### config.mk
export PLATFORM = ihp-sg13g2
export DESIGN_NAME = comb_eval_scheduler
export DESIGN_NICKNAME = d
export VERILOG_FILES = /design/src/rtl/comb_eval_scheduler.sv
export SDC_FILE = /design/constraint.sdc
export NUM_CORES = 1
export LEC_CHECK = 0
export CELL_PAD_IN_SITES_DETAIL_PLACEMENT = 1
export CELL_PAD_IN_SITES_GLOBAL_PLACEMENT = 2
export CORE_MARGIN = 24
export CORE_UTILIZATION = 35
export DETAILED_ROUTE_END_ITERATION = 16
export DONT_BUFFER_PORTS = 1
export PLACE_DENSITY_LB_ADDON = 0.3
export SYNTH_ARGS = -nofsm -noshare
export SYNTH_HDL_FRONTEND = slang
export SYNTH_SLANG_ARGS = --single-unit
### constraint.sdc
create_clock -name clk -period 2.9 [get_ports clk]
set_input_delay 0 -clock clk [delete_from_list [all_inputs] [get_ports clk]]
set_output_delay 0 -clock clk [all_outputs]
set_load 0.01 [all_outputs]
### src/rtl/comb_eval_scheduler.sv
// rtl/comb_eval_scheduler.sv - round-robin sharing of one 4-in/3-out combinational evaluator
// Optional golden-model checker enabled by defining EVAL_CHECK_EN.
module comb_eval_scheduler #(
  parameter int NREQ   = 4,
  parameter int IDW    = 2,
  parameter int SETTLE = 2
) (
  input  logic              clk,
  input  logic              rst,
  input  logic [NREQ-1:0]   req,
  input  logic [4*NREQ-1:0] opnd,
  output logic [NREQ-1:0]   gnt,
  output logic [3:0]        eval_abcd,
  input  logic [2:0]        eval_xyz,
  output logic              rsp_valid,
  output logic [IDW-1:0]    rsp_id,
  output logic [2:0]        rsp_xyz,
  input  logic              rsp_ready,
  output logic              chk_err
);

  localparam int CW = (SETTLE > 1) ? $clog2(SETTLE) : 1;

  typedef enum logic [1:0] {IDLE, EVAL, RESP} state_t;

  state_t         state;
  logic [IDW-1:0] ptr;
  logic [IDW-1:0] id_q;
  logic [3:0]     op_q;
  logic [CW-1:0]  cnt;
  logic [IDW-1:0] win;
  logic           win_ok;
  logic [IDW:0]   sum;

  assign eval_abcd = op_q;

  // First requester at or after ptr, wrapping modulo NREQ (NREQ need not be a power of two).
  always_comb begin
    win    = '0;
    win_ok = 1'b0;
    sum    = '0;
    for (int j = 0; j < NREQ; j++) begin
      sum = {1'b0, ptr} + (IDW+1)'(j);
      if (sum >= (IDW+1)'(NREQ))
        sum = sum - (IDW+1)'(NREQ);
      if (!win_ok && req[sum[IDW-1:0]]) begin
        win_ok = 1'b1;
        win    = sum[IDW-1:0];
      end
    end
  end

`ifdef EVAL_CHECK_EN
  logic a, b, c, d, ab, aob, cd;
  logic [2:0] model;

  assign {a, b, c, d} = op_q;
  assign ab  = a & b;
  assign aob = (a | b) & ~c & ~d;
  assign cd  = c & d;
  assign model = {(~a & ~b & ~cd) | aob,
                  ab ? (~c & ~d) : (c ^ d),
                  ~((ab | ~cd) ^ aob)};
`else
  assign chk_err = 1'b0;
`endif

  always_ff @(posedge clk) begin
    if (rst) begin
      state     <= IDLE;
      ptr       <= '0;
      id_q      <= '0;
      op_q      <= '0;
      cnt       <= '0;
      gnt       <= '0;
      rsp_valid <= 1'b0;
      rsp_id    <= '0;
      rsp_xyz   <= '0;
`ifdef EVAL_CHECK_EN
      chk_err   <= 1'b0;
`endif
    end else begin
      gnt <= '0;
      case (state)
        IDLE: begin
          if (win_ok) begin
            op_q     <= opnd[{win, 2'b00} +: 4];
            id_q     <= win;
            gnt[win] <= 1'b1;
            cnt      <= CW'(SETTLE - 1);
            state    <= EVAL;
          end
        end
        EVAL: begin
          // eval_xyz is only looked at on this exit edge, so earlier glitches are harmless.
          if (cnt == '0) begin
            rsp_xyz   <= eval_xyz;
            rsp_id    <= id_q;
            rsp_valid <= 1'b1;
            state     <= RESP;
`ifdef EVAL_CHECK_EN
            if (eval_xyz != model)
              chk_err <= 1'b1;
`endif
          end else begin
            cnt <= cnt - 1'b1;
          end
        end
        RESP: begin
          if (rsp_ready) begin
            rsp_valid <= 1'b0;
            ptr       <= (id_q == IDW'(NREQ - 1)) ? '0 : id_q + 1'b1;
            state     <= IDLE;
          end
        end
        default: state <= IDLE;
      endcase
    end
  end

endmodule
==> summary.txt, run 1 <==
Outcome
  – Status: complete, no violations

Synthesis
  – Count of distinct cell types in the synthesized netlist: 19
  – Area share of the largest cell type after synthesis: 51.27%
  – Part of the Yosys area used for sequential elements: 51.27%
  – Post-Syn Area: 2007 um^2
  – Main flop type after synthesis: sg13g2_dfrbpq_1
  – Seq cells post-synth: 21
  – Mapped Avg Cell Area: 15.80 um^2
  – Post-synthesis cell type with the largest combined area: sg13g2_dfrbpq_1
  – Count of synthesis-stage warnings from yosys: 1
  – Cell types with the largest area share after synthesis: sg13g2_dfrbpq_1, sg13g2_mux2_2, sg13g2_a21oi_1
  – Number of standard cells after synthesis: approximately 130

Worst setup path
  – Logic depth of the worst setup path including buffers: 5
  – Last element of the critical path: eval_abcd[2]
  – Standard cell with the maximum stage delay on the critical path: sg13g2_a221oi_1
  – Reg2Reg Capture Point: eval_abcd[2]
  – Critical path class: reg2reg
  – Data arrival time of the critical path: between 1.5 and 2 ns
  – Critical path's top delay family: compound AO/OA/AOI/OAI gates
  – Cell mode on critical path: sg13g2_a221oi_1
  – Req. time, crit path: 2.96 ns
  – Beginning of the critical path: ptr[1]
  – Largest fanout of any net on the critical path: 8
  – Setup slack, reg-to-reg: approximately 1.4 ns
  – Worst Setup Start Kind: register
  – Worst setup EP type: register
  – Cell breakdown of the critical path: mux2_1 -> a221oi_1 -> buf_1 -> mux2_2 -> a221oi_1
  – Cells on worst reg2reg path: 5
  – Number of buffers and inverters on the critical path: 1
  – Biggest cell delay along the critical path: about 0.3 ns
  – Reg2reg start: ptr[1]

Clock network
  – Clock buffers created by TritonCTS: 5
  – Clock-pin slew on the worst setup and hold paths: 0.05 ns
  – Deepest level of the CTS H-tree: 2
  – Number of buffers on the longest clock path: 2
  – CTS tree: done
  – Root Buffer Master: sg13g2_buf_4
  – Post-CTS repair timing setup buffer count: 0
  – Number of sinks on the clock net: 21
  – Later-pin clock latency in the skew report: 0.19 ns

Global route
  – Number of antenna violations at the first check in global routing: 0
  – Maximum number of pins on one net before global-route repair: 19
  – Total gr overflow: 0
  – Wire length of the first global-routing pass: 6.732 mm
  – Global Route Metal2 Usage: between 10% and 20%
  – Metal3 track demand over resource: 5.855%
  – GR Metal4 Demand/Resource: 0%
  – Via count of the first global-routing pass: 956
  – Overall track demand over capacity in global routing: 4.049%
  – Most Crowded Layer GR: Metal2

Finish
  – Final cell count without fillers: ~160
  – Antenna cells: 0
  – Layout Nets: about 190
  – Proportion of layout cells with a drive suffix above 1: 6.790%
  – Growth of design area from synthesis to finish: 17.00%
  – Filler cell count: 407

Run
  – Max_cap viols: 0

Drt
  – Detailed-route DRC error count: 0
  – Wire length reported by the detailed router: 4.374 mm
  – Total number of vias: 855
  – Number of detailed-route iterations in the first pass: 3
  – Drt via density: 5.278
  – Detailed router's first-iteration violation count: 20
  – WL per Instance: 27.00 um
  – Number of routed nets with antenna violations: 0

Power and ir drop
  – IR drop worst, VDD: 1567 uV
  – Static Leakage: 0.1815 uW
  – Total power divided by cell area: 275.4 nW/um^2

STA
  – RSZ-0062 raised after global routing: false
  – Max-fanout violation count: 0
  – Remaining max-slew budget at the tightest pin: 85.53%
  – Clk_skew: 0.006493 ns
  – Worst hold slack across all endpoints: approximately 0.0092 ns
  – Final Critical Period: roughly 1.5 ns
  – Setup TNS Final: 0 ns
  – Tightest Pin Transition: roughly 0.36 ns
  – Fmax: 656.3 MHz
  – Max-slew violation count: 0
  – Hold Vio Cnt, Final: 0
  – Final worst-path cycle share: between 50% and 60%
  – Finish-stage setup viols: 0

Place
  – Final Wtd Congestion: 0.4989
  – Placed insts: 144
  – Count of input and output buffers: 0
  – HPWL after DPL: 3.452 mm

Floorplan
  – Initial standard-cell utilization of the core: a little under two fifths
  – Number of ports placed on the die boundary: 41
  – Core area: around 5400 um^2
  – Count of inserted tapcells: 0
  – Die width: 123.7 um
  – Height of the chip: approximately 120 um
  – Die ar.: 15,310 um^2
  – Standard-cell rows: 19

Worst hold path
  – Classification of the worst-slack hold path: in2reg
## routing by layer
metal	up-vias	wire, um
Metal5	-	0
Metal4	0	5
Metal3	2	1677
Metal2	376	2691
Metal1	477	-
## worst reg2reg max path, stage by stage, from the launching register on
cell	delay, ns
sg13g2_dfrbpq_1	0.24
sg13g2_mux2_1	0.19
sg13g2_a221oi_1	0.30
sg13g2_buf_1	0.29
sg13g2_mux2_2	0.23
sg13g2_a221oi_1	0.14
## cells by family after synthesis
| logic type | share of synthesized area [%] |
|---|---|
| AO/OA/AOI/OAI | 12.48 |
| other | 0.7233 |
| AND/OR/NAND/NOR | 18.17 |
| XOR/XNOR | 0.7233 |
| multiplexers | 8.680 |
| flip-flops | 51.27 |
| buffers and inverters | 7.957 |
## state kept, by name, indices dropped and copies added, names as in the netlist
register	cells
eval_abcd	4
rsp_valid	1
rsp_id	2
cnt	1
rsp_xyz	3
id_q	2
gnt	4
state	2
ptr	2
## cell type report
| cell class | instances | area, um^2 | share of cell area, % |
|---|---|---|---|
| clock inverters | 3 | 16.33 | 0.6955 |
| inverters | 21 | 114.3 | 4.869 |
| clock buffers | 5 | 72.58 | 3.091 |
| repair buffers | 11 | 152.4 | 6.492 |
| multi-input cells | 79 | 803.8 | 34.23 |
| tie cells | 22 | 159.7 | 6.801 |
| flip-flops and latches | 21 | 1029 | 43.82 |
## synth_stat cells, drive strengths merged, types with 2 or more instances
library cell,n
a221oi,6
a21oi,13
buf,4
nand2b,3
nor2,11
mux2,9
or2,2
o21ai,5
nor4,2
dfrbpq,21
nor2b,6
nor3,6
nand2,15
inv,21
## cell usage in the layout, fill, tap and decap left out
master                instances
sg13g2_buf_1                  3
sg13g2_dlygate4sd3_1          8
sg13g2_mux2_2                 6
sg13g2_nor3_1                 6
sg13g2_nand2b_1               3
sg13g2_tiehi                 21
sg13g2_nand2_1               15
sg13g2_nor4_1                 2
sg13g2_a21oi_1               13
sg13g2_nor2_1                11
sg13g2_xnor2_1                1
sg13g2_a221oi_1               6
sg13g2_buf_4                  5
sg13g2_o21ai_1                5
sg13g2_inv_1                 24
sg13g2_nor2b_1                6
sg13g2_tielo                  1
sg13g2_dfrbpq_1              21
sg13g2_mux2_1                 3
sg13g2_or2_1                  2
## how the worst min path moves through the flow
stage               cells past startpoint  slack (ns)        start      endpoint
finish                                  3       0.009     opnd[15]  eval_abcd[3]
global route                            3       0.006     opnd[12]  eval_abcd[0]
CTS                                     3      0.0005     opnd[15]  eval_abcd[3]
detailed placement                      1        0.07          rst    rsp_xyz[1]
global placement                        1        0.07          rst    rsp_xyz[0]
floorplan                               2        0.11  eval_xyz[0]    rsp_xyz[0]
## report_power, final
part / internal, uW / switching (uW)
clock: 66.7 / 68.3
sequential: 423 / 15.9
combinational: 33.4 / 39.3
total: 523 / 124
## through the flow
step                util [%]  total power [uW]  area, um^2  setup slack [ns]
CTS                    42.81             653.6        2317             1.359
detailed placement     39.05             507.7        2114             1.379
finish                 43.38             646.6        2348             1.376
global placement       39.05             505.4        2114             1.508
floorplan                  -             494.0        2152             1.686
global route           43.38             678.8        2348             1.237
## repair_timing
action	in CTS	in global routing
endpoints found under the setup margin	0	0
hold buffers	7	1
resized for setup	0	0
hold endpoints to repair	21	1
(Power assumes the default switching activity.)
==> run 2, diff against run 1 <==
Settings changed: CORE_UTILIZATION 35 to 34.
Clock period 2.9 ns to 1.4 ns, I/O delays scaled along.
==> run 2 against run 1 <==
Clock power increased by 110%. Sequential cell count unchanged. Die area grew 1.8%. Sequential power rose by 110%. Clock skew is 0.0022 ns lower. Combinational power rose by 100%. Via count grew 2.2%. Total power is 110% higher.
==> summary.txt, run 2 (synthesized netlist as in run 1, its figures left out) <==
Outcome
  – Status: complete, no violations

Finish
  – Layout Nets: 186
  – Antenna cells: 0
  – Most frequent cells in the layout: sg13g2_inv_1, sg13g2_dfrbpq_1, sg13g2_tiehi
  – Proportion of layout cells with a drive suffix above 1: about 7.5%
  – Growth of design area from synthesis to finish: 15.82%
  – Most common cell after layout, fill and taps aside: sg13g2_inv_1
  – Final design instance area without fill: 2324 um^2

STA
  – Setup TNS Final: 0 ns
  – Final Critical Period: 1.263 ns
  – RSZ-0062 raised after global routing: false
  – Final worst-path cycle share: 90.20%
  – Tightest Pin Transition: 0.3571 ns
  – Clk_skew: 0.004256 ns
  – Fmax: 791.9 MHz
  – Max-fanout violation count: 0
  – Hold Vio Cnt, Final: 0
  – Remaining max-slew budget at the tightest pin: a little under nine tenths
  – Max-slew violation count: 0
  – Finish-stage setup viols: 0

Place
  – Final Wtd Congestion: 0.5034
  – Count of input and output buffers: 0
  – Placed cell area: 2121 um^2
  – HPWL after DPL: 3.415 mm

Clock network
  – Post-CTS repair timing setup buffer count: 0
  – Clock-pin slew on the worst setup and hold paths: 0.04 ns
  – Deepest level of the CTS H-tree: 2
  – Clock buffers created by TritonCTS: 5
  – Root Buffer Master: sg13g2_buf_4
  – CTS tree: done
  – Later-pin clock latency in the skew report: about 0.19 ns
  – Number of buffers on the longest clock path: 2
  – Number of sinks on the clock net: 21

Worst hold path
  – Classification of the worst-slack hold path: in2reg
  – Hold Crit Depth: 3
  – Worst hold endpoint: eval_abcd[0]
  – Launch point of the worst hold path: opnd[12]

Global route
  – Number of antenna violations at the first check in global routing: 0
  – Wire length of the first global-routing pass: ~6.6 mm
  – Overall track demand over capacity in global routing: 3.914%
  – Maximum number of pins on one net before global-route repair: 19
  – Via count of the first global-routing pass: 955
  – Total gr overflow: 0

Floorplan
  – Initial standard-cell utilization of the core: 36.38%
  – Number of ports placed on the die boundary: 41
  – Core area: 5516 um^2
  – Count of inserted tapcells: 0
  – Height of the chip: 124.8 um
  – Die ar.: 15,580 um^2
  – Die width: 124.8 um
  – Standard-cell rows: 19

Drt
  – Drt via density: 5.429
  – Detailed router's first-iteration violation count: 46
  – Number of detailed-route iterations in the first pass: 4
  – WL per Instance: 26.71 um
  – Number of routed nets with antenna violations: 0
  – Total number of vias: 874
  – Wire length reported by the detailed router: 4.301 mm
  – Detailed-route DRC error count: 0

Worst setup path
  – Reg2reg start: ptr[1]
  – Reg2Reg Capture Point: eval_abcd[0]
  – Worst setup EP type: register
  – Data arrival time of the critical path: 1.32 ns
  – Critical path class: reg2reg
  – Largest fanout of any net on the critical path: 8
  – Req. time, crit path: 1.45 ns
  – Worst Setup Start Kind: register
  – Cells on worst reg2reg path: 5
  – Setup slack, reg-to-reg: 0.14 ns

Run
  – Max_cap viols: 0

Power and ir drop
  – Total power divided by cell area: 574.5 nW/um^2
  – Static Leakage: roughly 0.19 uW
  – IR drop worst, VDD: around 5700 uV
-- run 2: final cells by class --
type | count | area (um^2)
inverter | 21 | 114.3
timing repair buffer | 10 | 128.8
tie | 22 | 159.7
clock buffer | 5 | 72.58
clock inverter | 3 | 16.33
multi-input combinational | 79 | 803.8
sequential | 21 | 1029
fill | 409 | 3192
-- run 2: how the worst max path moves through the flow --
stage	start	endpoint	slack, ns	cells past startpoint
final	ptr[1]	eval_abcd[0]	0.14	5
after floorplan	ptr[1]	eval_abcd[1]	0.19	5
after CTS	ptr[1]	eval_abcd[3]	0.04	5
after detailed placement	ptr[1]	eval_abcd[3]	0.06	5
after global placement	ptr[1]	eval_abcd[2]	0.14	5
after global routing	ptr[1]	eval_abcd[3]	0.004	5
-- run 2: critical path, cell delays in order (launching register included) --
cell and delay (ns):
sg13g2_dfrbpq_1 0.24, sg13g2_mux2_1 0.19, sg13g2_a221oi_1 0.16, sg13g2_buf_2 0.19
sg13g2_mux2_2 0.20, sg13g2_a221oi_1 0.14
-- run 2: report_power, final --
part	switching, uW	internal [uW]
combinational	80.3	68.5
clock	139	138
sequential	33.4	876
-- run 2: metrics by stage --
| stage | setup slack (ns) | hold WS (ns) | std cells | util (%) | power, uW |
|---|---|---|---|---|---|
| finish | 0.1371 | 0.01141 | 161 | 42.14 | 1335 |
| global route | 0.004368 | 0.002246 | 161 | 42.14 | 1400 |
| CTS | 0.04182 | 0.001218 | 158 | 41.55 | 1345 |
| detailed placement | 0.06021 | 0.06632 | 145 | 38.45 | 1052 |
| global placement | 0.1412 | 0.06606 | 145 | 38.45 | 1047 |
| floorplan | 0.1862 | 0.1058 | 147 | - | 1023 |
-- run 2: timing repair --
action / 4_1_cts / 5_1_grt
hold buffers: 5 / 1
endpoints found under the setup margin: 0 / 4
resized for setup: 0 / 1
hold endpoints to repair: 21 / 1
-- run 2: per-layer routing --
layer,vias up,wire length [um],GRT usage [%],share of wire (%)
Metal2,396,2563,10.38,60
Metal4,0,6,0,0.14
Metal5,-,0,0,0
Metal1,476,-,-,-
Metal3,2,1731,5.811,40
==> run 3, diff against run 2 <==
Settings changed: CORE_MARGIN 24 to 17, TNS_END_PERCENT set to 100.
==> run 3 against run 2 <==
Combinational power about the same. Non-clock buffer count unchanged. Sequential share of layout area up 0.17 points. First-iteration DRC count up 37%. Utilization up 0.10 points. Largest power group unchanged. Via count up 1.0%. Count of clock-buffer cells in the layout unchanged. Design area down 0.39%. Clock skew up 0.0018 ns. Register-to-register slack about the same. Setup slack worse by 0.014 ns.
==> summary.txt, run 3 (synthesized netlist as in run 1, its figures left out) <==
Outcome
  – Status: complete, no violations

Finish
  – Most common cell after layout, fill and taps aside: sg13g2_inv_1
  – Antenna cells: 0
  – Growth of design area from synthesis to finish: 15.37%
  – Utilization after layout: 42.24%
  – Filler cell count: 394
  – Layout Nets: 186
  – Proportion of layout cells with a drive suffix above 1: around 7.5%
  – Most frequent cells in the layout: sg13g2_inv_1, sg13g2_dfrbpq_1, sg13g2_tiehi

Drt
  – Routed wl Metal4: 5 um
  – Detailed-route DRC error count: 0
  – Detailed-routed wire length on Metal3: 1.658 mm
  – WL per Instance: around 25 um
  – Wire length on Metal2: roughly 2.4 mm
  – Total number of vias: 883
  – Number of routed nets with antenna violations: 0
  – Wire length reported by the detailed router: 4.075 mm
  – Detailed router's first-iteration violation count: 63
  – Number of detailed-route iterations in the first pass: 3
  – Drt via density: 5.484

Global route
  – Maximum number of pins on one net before global-route repair: 19
  – Wire length of the first global-routing pass: about 6.2 mm
  – Via count of the first global-routing pass: 938
  – Total gr overflow: 0
  – Overall track demand over capacity in global routing: 4.673%
  – Number of antenna violations at the first check in global routing: 0

Power and ir drop
  – IR drop worst, VDD: 2011 uV
  – Overall power consumption: around 1300 uW
  – Total power divided by cell area: 579.1 nW/um^2
  – Static Leakage: 0.1913 uW

STA
  – Final Critical Period: ~1.3 ns
  – Max-fanout violation count: 0
  – Clk_skew: 0.006065 ns
  – Tightest Pin Transition: between 0.4 and 0.5 ns
  – Finish-stage setup viols: 0
  – Final worst-path cycle share: about nine tenths
  – Setup TNS Final: 0 ns
  – RSZ-0062 raised after global routing: false
  – Hold Vio Cnt, Final: 0
  – Max-slew violation count: 0
  – Fmax: 783.4 MHz
  – Remaining max-slew budget at the tightest pin: 83.13%
  – Smallest setup slack after layout: 0.1236 ns

Floorplan
  – Die width: approximately 110 um
  – Core area: 5481 um^2
  – Count of inserted tapcells: 0
  – Initial standard-cell utilization of the core: 36.61%
  – Number of ports placed on the die boundary: between 40 and 50
  – Die ar.: 12,280 um^2
  – Standard-cell rows: 19
  – Height of the chip: 110.8 um

Worst setup path
  – Critical path class: reg2reg
  – Worst Setup Start Kind: register
  – Data arrival time of the critical path: around 1.3 ns
  – Reg2reg start: ptr[1]
  – Req. time, crit path: 1.44 ns
  – Largest fanout of any net on the critical path: 8
  – Biggest cell delay along the critical path: roughly 0.23 ns
  – Setup slack, reg-to-reg: 0.12 ns
  – Cell breakdown of the critical path: mux2_1 -> a221oi_1 -> buf_2 -> mux2_2 -> a221oi_1
  – Worst setup EP type: register
  – Standard cell with the maximum stage delay on the critical path: sg13g2_dfrbpq_1
  – Reg2Reg Capture Point: eval_abcd[2]
  – Beginning of the critical path: ptr[1]
  – Cell mode on critical path: sg13g2_a221oi_1
  – Last element of the critical path: eval_abcd[2]
  – Cells on worst reg2reg path: 5

Run
  – Max_cap viols: 0

Place
  – Setup slack at placement: slightly above 0.04 ns
  – Count of input and output buffers: 0
  – HPWL after DPL: 3.094 mm
  – Final Wtd Congestion: 0.5089

Clock network
  – Deepest level of the CTS H-tree: 2
  – Clock buffers created by TritonCTS: 5
  – CTS tree: done
  – Root Buffer Master: sg13g2_buf_4
  – Number of sinks on the clock net: 21
  – Later-pin clock latency in the skew report: between 0.15 and 0.2 ns
  – Post-CTS repair timing setup buffer count: 0
  – Number of buffers on the longest clock path: 2
  – Clock-pin slew on the worst setup and hold paths: roughly 0.050 ns

Worst hold path
  – Classification of the worst-slack hold path: in2reg
## run 3: report_power, final
group / internal [uW] / switching, uW
Clock: 138 / 145
Sequential: 876 / 31.8
Combinational: 67.4 / 82.2
## run 3: per-layer routing
metal / track usage [%] / vias to the layer above / part of all wire [%]
Metal5: 0 / - / 0
Metal4: 0 / 0 / 0.12
Metal3: 7.189 / 2 / 41
Metal2: 12.12 / 402 / 59
Metal1: - / 479 / -
## run 3: timing repair
action / CTS / global route
setup endpoints to repair: 0 / 2
hold buffers: 5 / 0
gates resized for setup: 0 / 1
endpoints found under the hold margin: 20 / 0
## run 3: area by class of cell
cell class	instances	area [um^2]	share of cell area (%)
clock buffers	5	72.58	3.135
repair buffers	10	119.8	5.172
clock inverters	3	16.33	0.7053
inverters	21	114.3	4.937
multi-input cells	79	803.8	34.72
flip-flops and latches	21	1029	44.44
tie cells	22	159.7	6.897
## run 3: worst max-delay path: cells and delay by family (launching register included)
kind,cells,cell delay [ns]
buf+inv,1,0.19
mux,2,0.39
flops,1,0.23
compound gates,2,0.32
## run 3: how the worst min path moves through the flow
stage,endpoint,cells past startpoint,start
after floorplan,rsp_xyz[0],2,eval_xyz[0]
after global placement,id_q[0],1,rst
after detailed placement,rsp_xyz[1],1,rst
after CTS,eval_abcd[3],3,opnd[15]
after global routing,eval_abcd[3],3,opnd[15]
final,eval_abcd[3],3,opnd[15]
## run 3: metrics by stage
| stage | instance area [um^2] | hold slack (ns) | cells |
|---|---|---|---|
| floorplan | 2152 | 0.1058 | 147 |
| global placement | 2121 | 0.06557 | 145 |
| detailed placement | 2121 | 0.06586 | 145 |
| CTS | 2292 | 0.003707 | 158 |
| global route | 2315 | 0.009164 | 161 |
| finish | 2315 | 0.007105 | 161 |
